`src/rtl/cmd_fifo_arbiter.sv`:
```
// Command front-end: channel arbitration plus level-scaled gravity,
// buffered in a show-ahead FIFO drained through valid/ready.
module cmd_fifo_arbiter #(
  parameter int N_CH      = 4,
  parameter int CMD_W     = 4,
  parameter int DEPTH     = 8,
  parameter int GRAV_TICK = 100_000_000,
  parameter int MIN_TICK  = 1_000_000,
  parameter int LVL_W     = 4,
  parameter int GRAV_CMD  = 2,
  parameter int OVF_MODE  = 0
) (
  input  logic                    clk,
  input  logic                    reset_n,
  input  logic [N_CH-1:0]         req_valid,
  input  logic [N_CH*CMD_W-1:0]   req_cmd,
  input  logic                    enable,
  input  logic                    flush,
  input  logic [LVL_W-1:0]        level,
  output logic                    out_valid,
  output logic [CMD_W-1:0]        out_cmd,
  input  logic                    out_ready,
  output logic [$clog2(DEPTH):0]  count,
  output logic [15:0]             drop_cnt
);

  localparam int AW = $clog2(DEPTH);
  localparam int CW = AW + 1;
  localparam int PW = $clog2(GRAV_TICK + 1);
  localparam logic [PW-1:0] GT = PW'(GRAV_TICK);
  localparam logic [PW-1:0] MT = PW'(MIN_TICK);
  localparam logic [CW-1:0] FULL_CNT = CW'(DEPTH);
  localparam logic [CMD_W-1:0] GCMD = CMD_W'(GRAV_CMD);

  logic [CMD_W-1:0] mem [DEPTH];
  logic [AW-1:0]    wr_q, wr_d;
  logic [AW-1:0]    rd_q, rd_d;
  logic [CW-1:0]    cnt_q, cnt_d;
  logic [15:0]      drop_q, drop_d;
  logic [PW-1:0]    per_q, per_d;
  logic [PW-1:0]    gcnt_q, gcnt_d;
  logic             pend_q, pend_d;

  logic             win_any;
  logic             lost;
  logic [CMD_W-1:0] win_cmd;
  logic             grav_req;
  logic             push_req;
  logic [CMD_W-1:0] push_cmd;
  logic             full;
  logic             pop;
  logic             wr_en;
  logic             ovw;
  logic             drop_full;
  logic             grav_done;
  logic             drop_evt;
  logic             tick;
  logic [PW-1:0]    shifted;

  // Ascending scan so the highest-index hit overwrites the winner.
  always_comb begin
    win_any = 1'b0;
    lost    = 1'b0;
    win_cmd = '0;
    for (int i = 0; i < N_CH; i++) begin
      if (req_valid[i] &&
          (req_cmd[i*CMD_W +: CMD_W] != '0)) begin
        if (win_any) lost = 1'b1;
        win_any = 1'b1;
        win_cmd = req_cmd[i*CMD_W +: CMD_W];
      end
    end
  end

  assign grav_req = pend_q & enable;
  assign push_req = win_any | grav_req;
  assign push_cmd = win_any ? win_cmd : GCMD;
  assign full     = (cnt_q == FULL_CNT);
  assign pop      = out_valid & out_ready;

  always_comb begin
    wr_en     = 1'b0;
    ovw       = 1'b0;
    drop_full = 1'b0;
    if (push_req) begin
      if (!full || pop) begin
        wr_en = 1'b1;
      end else if (OVF_MODE != 0) begin
        wr_en = 1'b1;
        ovw   = 1'b1;
      end else begin
        drop_full = win_any;
      end
    end
  end

  assign grav_done = grav_req & ~win_any & wr_en;
  assign drop_evt  = lost | drop_full | ovw;

  always_comb begin
    wr_d   = wr_q;
    rd_d   = rd_q;
    cnt_d  = cnt_q;
    drop_d = drop_q;
    if (drop_evt && !flush && drop_q != 16'hFFFF)
      drop_d = drop_q + 16'd1;
    if (flush) begin
      wr_d  = '0;
      rd_d  = '0;
      cnt_d = '0;
    end else begin
      wr_d  = wr_q + AW'(wr_en);
      rd_d  = rd_q + AW'(pop | ovw);
      cnt_d = cnt_q + CW'(wr_en & ~ovw) - CW'(pop);
    end
  end

  assign shifted = GT >> level;
  assign per_d   = (shifted < MT) ? MT : shifted;
  assign tick    = enable && (gcnt_q >= per_q - PW'(1));

  always_comb begin
    gcnt_d = '0;
    pend_d = 1'b0;
    if (enable && !flush) begin
      gcnt_d = tick ? '0 : gcnt_q + PW'(1);
      pend_d = (pend_q & ~grav_done) | tick;
    end
  end

  always_ff @(posedge clk) begin
    if (!reset_n) begin
      wr_q   <= '0;
      rd_q   <= '0;
      cnt_q  <= '0;
      drop_q <= '0;
      per_q  <= GT;
      gcnt_q <= '0;
      pend_q <= 1'b0;
    end else begin
      wr_q   <= wr_d;
      rd_q   <= rd_d;
      cnt_q  <= cnt_d;
      drop_q <= drop_d;
      per_q  <= per_d;
      gcnt_q <= gcnt_d;
      pend_q <= pend_d;
    end
  end

  always_ff @(posedge clk) begin
    if (wr_en && !flush)
      mem[wr_q] <= push_cmd;
  end

  assign out_valid = (cnt_q != '0);
  assign out_cmd   = out_valid ? mem[rd_q] : '0;
  assign count     = cnt_q;
  assign drop_cnt  = drop_q;

endmodule
```
`config.mk`:
```
export PLATFORM = ihp-sg13g2
export DESIGN_NAME = cmd_fifo_arbiter
export DESIGN_NICKNAME = d
export VERILOG_FILES = /design/src/rtl/cmd_fifo_arbiter.sv
export SDC_FILE = /design/constraint.sdc
export NUM_CORES = 1
export LEC_CHECK = 0
export BUFFER_PORTS_ARGS = -buffer_cell sg13g2_buf_4
export CAP_MARGIN = 20
export CORE_AREA = 20 20 166 184
export CTS_CLUSTER_DIAMETER = 50
export DETAILED_ROUTE_END_ITERATION = 12
export DIE_AREA = 0 0 186 204
export PLACE_DENSITY_LB_ADDON = 0.1
export SYNTH_ARGS = -nofsm -noshare
export SYNTH_HDL_FRONTEND = slang
export SYNTH_SLANG_ARGS = --single-unit
```
`constraint.sdc`:
```
create_clock -name clk -period 2.38 [get_ports clk]
set_input_delay 0.238 -clock clk [delete_from_list [all_inputs] [get_ports clk]]
set_output_delay 0.238 -clock clk [all_outputs]
set_load 0.03 [all_outputs]
```
==> results of run 1 <==
[critical path, cell delays in order, from the launching register on]
cell	delay (ns)
sg13g2_dfrbpq_1	0.22
sg13g2_nor4_2	0.18
sg13g2_nand4_1	0.21
sg13g2_buf_1	0.18
sg13g2_or3_1	0.19
sg13g2_buf_1	0.09
sg13g2_nand2_1	0.05
sg13g2_a221oi_1	0.10
sg13g2_a221oi_1	0.21
sg13g2_and4_1	0.18
sg13g2_a221oi_1	0.07
sg13g2_buf_2	0.10
sg13g2_buf_8	0.08
sg13g2_buf_8	0.08
sg13g2_nor3_1	0.10
[state kept, by name, indices dropped and copies added (netlist names)]
| signal | flops |
|---|---|
| pend_q | 1 |
| mem | 32 |
| rd_q | 3 |
| per_q | 26 |
| drop_cnt | 16 |
| count | 4 |
| wr_q | 3 |
| gcnt_q | 27 |
[power groups by stage]
stage / combinational, mW / clock, mW / sequential, mW
final: 0.332 / 1.51 / 2.71
after global placement: 0.318 / 0 / 2.73
after global routing: 0.365 / 1.61 / 2.72
after detailed placement: 0.326 / 0 / 2.73
after floorplan: 0.244 / 0 / 2.72
after CTS: 0.329 / 1.55 / 2.71
[worst max-delay path by stage]
stage / from / endpoint / slack [ns] / cells past startpoint
after CTS: per_q[11]$_SDFF_PP0_ / gcnt_q[12]$_SDFF_PP0_ / 0.11 / 12
final: per_q[0]$_SDFF_PP0_ / gcnt_q[2]$_SDFF_PP0_ / 0.19 / 14
after detailed placement: per_q[11]$_SDFF_PP0_ / gcnt_q[26]$_SDFF_PP0_ / 0.12 / 11
after global placement: per_q[21]$_SDFF_PN1_ / gcnt_q[26]$_SDFF_PP0_ / 0.13 / 11
after global routing: per_q[9]$_SDFF_PN0_ / gcnt_q[3]$_SDFF_PP0_ / 0.001 / 13
after floorplan: per_q[2]$_SDFF_PP0_ / gcnt_q[17]$_SDFF_PP0_ / 0.41 / 13
[repair_timing]
item,in CTS,in global routing
setup buffers,0,1
gates resized for setup,0,2
endpoints found under the setup margin,0,26
[layer usage]
| layer | global-route usage (%) | wire length (µm) |
|---|---|---|
| Metal5 | 0 | 0 |
| Metal4 | 0.0466 | 547 |
| Metal3 | 10.9 | 8290 |
| Metal2 | 19.1 | 11600 |
[metrics by stage]
| stage | power (mW) | instance area (µm²) | hold slack [ns] | utilization [%] |
|---|---|---|---|---|
| floorplan | 2.96 | 13100 | 0.289 | - |
| global placement | 3.05 | 13600 | 0.299 | 59.0 |
| detailed placement | 3.06 | 13600 | 0.308 | 59.0 |
| CTS | 4.59 | 14400 | 0.111 | 62.2 |
| global route | 4.69 | 14400 | 0.110 | 62.3 |
| finish | 4.55 | 14400 | 0.123 | 62.3 |
[layout make-up]
| class | count | area (µm²) | area share, % |
|---|---|---|---|
| Sequential cell | 112 | 5490 | 38.1 |
| Clock buffer | 17 | 749 | 5.21 |
| Multi-Input combinational cell | 532 | 6020 | 41.8 |
| Tie cell | 114 | 827 | 5.75 |
| Inverter | 37 | 201 | 1.40 |
| Timing Repair Buffer | 87 | 1100 | 7.67 |
[cells in the final DEF, fill, tap and decap left out, types with 28 or more instances in the layout]
| cell type | synthesis | final |
|---|---|---|
| sg13g2_a21oi_1 | 41 | 41 |
| sg13g2_buf_4 | 5 | 53 |
| sg13g2_dfrbpq_1 | 112 | 112 |
| sg13g2_inv_1 | 37 | 37 |
| sg13g2_mux2_1 | 34 | 34 |
| sg13g2_nand2_1 | 44 | 44 |
| sg13g2_nor2_1 | 61 | 61 |
| sg13g2_nor3_1 | 29 | 28 |
| sg13g2_o21ai_1 | 41 | 41 |
| sg13g2_tiehi | 1 | 112 |
| sg13g2_xnor2_1 | 44 | 44 |
[kinds of logic (layout without fill, tap and decap cells)]
family / count (synthesis) / in the layout / share of synthesized area, %
compound gates: 112 / 112 / 9.26
xor+xnor: 66 / 66 / 7.82
buf+inv: 100 / 141 / 6.04
flops: 112 / 112 / 44.8
mux: 42 / 42 / 7.53
other cells: 2 / 114 / 0.119
simple gates: 312 / 312 / 24.4
==> results.cfg, run 1 <==
[hold_path]
hold_path_startpoint = level[1]
min-delay-path-class = input port to flop
hold_path_end = per_q[5]$_SDFF_PP0_
timing.hold.worst_path_depth = 2

[floorplan]
floorplan.core_area_mm2 = 0.0231
die_y_um = 204
die-area_mm2 = 0.0379
initial_utilization_pct = 53.0
die-width_um = 186
num_tap_cells = 0
io_pins = 54
row_cnt = 42

[cells_and_area]
fillCellCount = 1162
net_count_of_the_finished_layout = 930
num_antenna_cells = 0
areaGrowthSynthToFinish_pct = 17.5
final-instance-count-excl-fill = 899
share_of_post_route_cells_with_drive_strength_above_1_pct = 11.6

[pwr]
ir_drop_mv = 7.58
power_density_mw_per_mm2 = 316
combinationalPowerShare_pct = 7.3
seqPwrFrac_pct = 59.6
share_clk_of_total_power_pct = 33.1
power.share.switching_pct = 15.8
internal_power_mw = 3.83
p_switching_uw = 720
static-leakage-power_nw = 628

[timing]
clock_period_minus_worst_slack_ns = 2.19
worst_pin_slew_ns = 0.435
number_of_hold_violations_in_the_final_report = 0
clock-skew-final_ns = 0.00552
setup_viol = 0
pins_over_their_fanout_limit = 1
finalMaxSlewViolations = 0
finalWorstSetupSlack_ns = 0.194
slew_headroom_pct = 82.7
tns_ns = 0
timing.fmax_mhz = 457
post-route-period-util_pct = 91.9
unrepaired_setup_endpoints_after_global_routing = no

[global_route]
grt_use_total_pct = 7.32
grt_antenna_before_repair = 0
largest_net_degree_at_the_start_of_global_routing = 17
grt_first_pass_wirelength_um = 32700
grt_pass1_vias = 5269
global_route.overflow_total = 0

[cts]
tritoncts_clock_tree = built
clk_root_buffer_cell = sg13g2_buf_8
clock_path_buffers = 2
cts.sinks = 112
postCtsHoldBufs = 0
clock_tree.htree_level_count = 4
path_clk_slew_ns = 0.03
clock_latency_ns = 0.29
tritoncts.num_buffers = 17

[synthesis]
synth.largest_area_cell = sg13g2_dfrbpq_1
synthMostInstantiatedCell = sg13g2_dfrbpq_1
netlist_top_cells_area = sg13g2_dfrbpq_1, sg13g2_xnor2_1, sg13g2_mux2_1
synth_seq_area_share_pct = 44.8
synth.yosys.warnings = 1
synthDominantCellAreaShare_pct = 44.8
ys_dominant_reg_cell = sg13g2_dfrbpq_1
syn_inst = 746
mappedNetlistArea_mm2 = 0.0122
post_synth_num_cell_types = 35
synth.avg_cell_area_um2 = 16.4
synth.ff_latch_count = 112
synth_common_cells = sg13g2_dfrbpq_1, sg13g2_nor2_1, sg13g2_buf_1, sg13g2_nand2_1, sg13g2_xnor2_1

[critical_path]
endpoint_required_time_on_the_critical_path_ns = 2.54
worst_r2r_startpoint = per_q[0]$_SDFF_PP0_
worst-setup-path-type = flop to flop
ff2ff_setup_slack_ns = 0.19
start_kind = flop
worstPathArrival_ns = 2.34
worst_case_reg_to_reg_path_depth = 14
capturing_element_type_of_the_critical_path = flop
r2r-end = gcnt_q[2]$_SDFF_PP0_
path_max_fanout = 8

[run_status]
status = finished, violations left
violations = fanout limit

[placement]
place_hpwl_um = 16500
gp_congestion = 0.562
pre_cts_slack_ns = 0.122
placement.io_buffers = 53
cell_total_after_placement = 881

[route]
firstDrtPassIters = 4
antenna_violating_nets_post_route = 0
drt-total-wl_um = 20400
wl_per_cell_um = 22.7
dr.first_iter.drc_count = 229
vias_per_cell = 5.90
route.vias.total = 5300
drc = 0

[run]
max-cap-violations = 0
No activity file was read; power rests on OpenSTA's default activity.
==> run 2: changes to the inputs <==
CELL_PAD_IN_SITES_DETAIL_PLACEMENT = 0   (was default)
CELL_PAD_IN_SITES_GLOBAL_PLACEMENT = 1   (was default)
CORE_AREA = 20 20 172 190   (was 20 20 166 184)
DIE_AREA = 0 0 192 210   (was 0 0 186 204)
==> results.cfg, run 2 (same netlist as run 1, synthesis figures left out) <==
[run_status]
violations = fanout limit
status = finished, violations left

[placement]
cell_total_after_placement = 884
placement.io_buffers = 53
gp_congestion = 0.550
place_hpwl_um = 16900

[hold_path]
min-delay-path-class = input port to flop

[global_route]
globalRoute.busiestLayer = Metal2
grt_use_total_pct = 7.19
global_route.overflow_total = 0
grt_pass1_vias = 5360
grtUsagemetal3_pct = 10.6
largest_net_degree_at_the_start_of_global_routing = 17
grt_antenna_before_repair = 0
groute.layer.metal4.usage_pct = 0.262
metal2_usage_pct = 18.7
grt_first_pass_wirelength_um = 33800

[timing]
tns_ns = 0
pins_over_their_fanout_limit = 1
clock-skew-final_ns = 0.00906
finalMaxSlewViolations = 0
clock_period_minus_worst_slack_ns = 2.22
timing.fmax_mhz = 451
hold_ws_ns = 0.113
slew_headroom_pct = 80.4
number_of_hold_violations_in_the_final_report = 0
post-route-period-util_pct = 93.3
worst_pin_slew_ns = 0.492
setup_viol = 0
unrepaired_setup_endpoints_after_global_routing = no

[floorplan]
die_y_um = 210
io_pins = 54
floorplan.core_area_mm2 = 0.0252
initial_utilization_pct = 48.6
num_tap_cells = 0
die-width_um = 192
row_cnt = 44
die-area_mm2 = 0.0403

[cells_and_area]
net_count_of_the_finished_layout = 933
areaGrowthSynthToFinish_pct = 17.7
num_antenna_cells = 0
regMostFlops = mem
postLayoutCoreUtil_pct = 57.1
top_library_cells_by_usage_in_the_layout_fill_and_taps_aside = sg13g2_dfrbpq_1, sg13g2_tiehi, sg13g2_nor2_1
layout_top_registers = mem x32, gcnt_q x27, per_q x26
share_of_post_route_cells_with_drive_strength_above_1_pct = 11.3
largest_register_ff_count = 32
fillCellCount = 1353
final-instance-count-excl-fill = 902

[pwr]
p_switching_uw = 735
static-leakage-power_nw = 758
combinationalPowerShare_pct = 7.4
ir_drop_mv = 5.96
share_clk_of_total_power_pct = 33.3
power.share.switching_pct = 16.1
seqPwrFrac_pct = 59.3
internal_power_mw = 3.83
power_density_mw_per_mm2 = 317
design_power_total_mw = 4.56

[cts]
tritoncts.num_buffers = 17
clk_root_buffer_cell = sg13g2_buf_8
path_clk_slew_ns = 0.03
cts.sinks = 112
clock_tree.htree_level_count = 4
clock_path_buffers = 2
clock_latency_ns = 0.30
tritoncts_clock_tree = built

[route]
wl_per_cell_um = 23.1
route.vias.total = 5341
dr.first_iter.drc_count = 271
firstDrtPassIters = 4
wl_metal4_um = 625
antenna_violating_nets_post_route = 0
drt-total-wl_um = 20800
metal2Wirelength_um = 11800
metal3_wirelength_from_detailed_routing_um = 8440
drc = 0
vias_per_cell = 5.92

[critical_path]
path_max_fanout = 8
worst-setup-path-type = flop to flop
start_kind = flop
endpoint_required_time_on_the_critical_path_ns = 2.56
capturing_element_type_of_the_critical_path = flop
worstPathArrival_ns = 2.40

[run]
max-cap-violations = 0
==> run 2: cell types whose count changed in the layout (fill, tap and decap cells not counted), sizes merged <==
cell and change:
buf +3
==> run 2: critical path, stage by stage (launching register included) <==
cell and delay, ns:
sg13g2_dfrbpq_1 0.22, sg13g2_or4_1 0.30, sg13g2_or3_1 0.22, sg13g2_nor4_2 0.16, sg13g2_xnor2_1 0.17, sg13g2_xnor2_1 0.10
sg13g2_or3_1 0.16, sg13g2_or4_1 0.21, sg13g2_a221oi_1 0.23, sg13g2_buf_2 0.19, sg13g2_buf_8 0.11, sg13g2_nor3_2 0.04
==> run 2: path summary, 6_finish.rpt <==
check | from | endpoint | slack (ns) | cells after the start
worst max-delay path | per_q[0]$_SDFF_PP0_ | gcnt_q[20]$_SDFF_PP0_ | 0.16 | 11
worst min-delay path | level[1] | per_q[5]$_SDFF_PP0_ | 0.11 | 2
worst max register to register | per_q[0]$_SDFF_PP0_ | gcnt_q[20]$_SDFF_PP0_ | 0.16 | 11
worst min register to register | drop_cnt[14]$_SDFFE_PN0P_ | drop_cnt[14]$_SDFFE_PN0P_ | 0.31 | 2
==> run 2: area by class of cell <==
type,count,area (µm²),area share [%]
clock buffers,17,749,5.20
inverters,37,201,1.40
multi-input cells,532,6020,41.8
flip-flops and latches,112,5490,38.1
tie cells,114,827,5.74
repair buffers,90,1130,7.83
==> run 2: power by group through the flow <==
stage / Clock [mW] / Combinational (mW) / Sequential [mW]
after CTS: 1.56 / 0.335 / 2.71
final: 1.52 / 0.336 / 2.71
after detailed placement: 0 / 0.332 / 2.73
after floorplan: 0 / 0.244 / 2.72
after global placement: 0 / 0.324 / 2.73
after global routing: 1.64 / 0.372 / 2.72
==> run 2: timing repair <==
item	in CTS	in global routing
setup buffers	0	1
hold buffers	0	0
endpoints found under the setup margin	0	18
endpoints found under the hold margin	0	0
gates resized for setup	0	1
==> run 2: metal layers <==
layer   part of all wire, %  vias up
Metal1                    -     2871
Metal2                   57     2338
Metal3                   40      132
Metal4                  3.0        0
Metal5                    0        -
==> run 2: stage by stage <==
stage / cell area, µm² / worst slack, ns
after floorplan: 13100 / 0.412
after detailed placement: 13600 / 0.0818
final: 14400 / 0.160
after global placement: 13600 / 0.214
after CTS: 14400 / 0.0773
after global routing: 14400 / 0.0179
==> run 3: changes to the inputs <==
CTS_CLUSTER_SIZE = 5   (was default)
RECOVER_POWER = 100   (was default)
==> results.cfg, run 3 (same netlist as run 1, synthesis figures left out) <==
[run_status]
status = finished, violations left
violations = fanout limit

[floorplan]
floorplan.core_area_mm2 = 0.0252
die-width_um = 192
row_cnt = 44
die_y_um = 210
num_tap_cells = 0
io_pins = 54
initial_utilization_pct = 48.6
die-area_mm2 = 0.0403

[cells_and_area]
fillCellCount = 1392
final-seq-area_mm2 = 0.00549
layout_top_registers = mem x32, gcnt_q x27, per_q x26
regMostFlops = mem
footprint_of_the_multi_input_gates_mm2 = 0.00590
top_library_cells_by_usage_in_the_layout_fill_and_taps_aside = sg13g2_dfrbpq_1, sg13g2_tiehi, sg13g2_nor2_1
num_antenna_cells = 0
largest_register_ff_count = 32
share_of_post_route_cells_with_drive_strength_above_1_pct = 6.21
areaGrowthSynthToFinish_pct = 14.9
postLayoutCoreUtil_pct = 55.8
final-instance-count-excl-fill = 902
net_count_of_the_finished_layout = 933

[timing]
hold_ws_ns = 0.113
clock-skew-final_ns = 0.00889
timing.fmax_mhz = 458
setup_viol = 0
finalMaxSlewViolations = 0
clock_period_minus_worst_slack_ns = 2.18
pins_over_their_fanout_limit = 1
tns_ns = 0
slew_headroom_pct = 80.4
number_of_hold_violations_in_the_final_report = 0
unrepaired_setup_endpoints_after_global_routing = no
worst_pin_slew_ns = 0.492
post-route-period-util_pct = 91.8

[critical_path]
worst-setup-path-type = flop to flop
slowest_delay_ns = 0.30
capturing_element_type_of_the_critical_path = flop
endpoint_required_time_on_the_critical_path_ns = 2.56
start_kind = flop
timing.critical_path.max_delay_family = simple AND/OR/NAND/NOR gates
worstPathArrival_ns = 2.36
worst_path_cell_trace = or4_1 > or3_1 > nor4_2 > xnor2_1 > xnor2_1 > or3_1 > or4_1 > a221oi_1 > buf_8 > buf_4 > nor3_1
worst_path_max_delay_cell = sg13g2_or4_1
ff2ff_setup_slack_ns = 0.20
worst_setup_path_startpoint = per_q[0]$_SDFF_PP0_
worst_r2r_startpoint = per_q[0]$_SDFF_PP0_
crit_buf_inv = 2
path_max_fanout = 8

[route]
route.vias.total = 5337
wl_per_cell_um = 23.2
vias_per_cell = 5.92
drc = 0
antenna_violating_nets_post_route = 0
firstDrtPassIters = 4
dr.first_iter.drc_count = 238
drt-total-wl_um = 20900

[cts]
clock_path_buffers = 2
tritoncts_clock_tree = built
path_clk_slew_ns = 0.03
tritoncts.num_buffers = 17
clock_latency_ns = 0.30
clk_root_buffer_cell = sg13g2_buf_8
clock_tree.htree_level_count = 4
postCtsHoldBufs = 0
cts.sinks = 112

[placement]
cell_total_after_placement = 884
place_hpwl_um = 16900
placement.io_buffers = 53
gp_congestion = 0.550

[global_route]
grt_pass1_vias = 5360
grt_first_pass_wirelength_um = 33800
grt_antenna_before_repair = 0
largest_net_degree_at_the_start_of_global_routing = 17
global_route.overflow_total = 0
grt_use_total_pct = 7.19

[run]
max-cap-violations = 0

[hold_path]
min-delay-path-class = input port to flop
hold_path_startpoint = level[1]

[pwr]
static-leakage-power_nw = 768
power_density_mw_per_mm2 = 323
ir_drop_mv = 5.96
-- run 3: power by group --
group	switching, mW	internal [mW]
sequential	0.0476	2.66
combinational	0.172	0.152
clock	0.513	1.01
-- run 3: through the flow --
step | total power [mW] | setup slack [ns] | cell area [µm²]
final | 4.55 | 0.196 | 14100
after global routing | 4.71 | 0.0213 | 14100
after CTS | 4.60 | 0.0773 | 14400
after detailed placement | 3.06 | 0.0818 | 13600
after global placement | 3.05 | 0.214 | 13600
after floorplan | 2.96 | 0.412 | 13100
-- run 3: metal layers --
metal   share of wire [%]  wire, µm  GRT usage, %
Metal5                  0         0             0
Metal2                 56     11800          18.7
Metal3                 41      8530          10.6
Metal4                2.8       591         0.262
-- run 3: final timing paths --
| path | endpoint | cells past startpoint |
|---|---|---|
| setup / recovery | gcnt_q[2]$_SDFF_PP0_ | 11 |
| hold / removal | per_q[5]$_SDFF_PP0_ | 2 |
| setup reg to reg | gcnt_q[2]$_SDFF_PP0_ | 11 |
| hold reg to reg | drop_cnt[14]$_SDFFE_PN0P_ | 2 |
-- run 3: what timing repair did --
action / CTS / global route
setup buffers: 0 / 1
endpoints found under the hold margin: 0 / 0
endpoints found under the setup margin: 0 / 18
gates resized for setup: 0 / 1
-- run 3: layout make-up --
| cell class | count | share of cell area (%) |
|---|---|---|
| Multi-Input combinational cell | 532 | 41.9 |
| Sequential cell | 112 | 39.0 |
| Timing Repair Buffer | 90 | 6.46 |
| Tie cell | 114 | 5.88 |
| Clock buffer | 17 | 5.32 |
| Inverter | 37 | 1.43 |
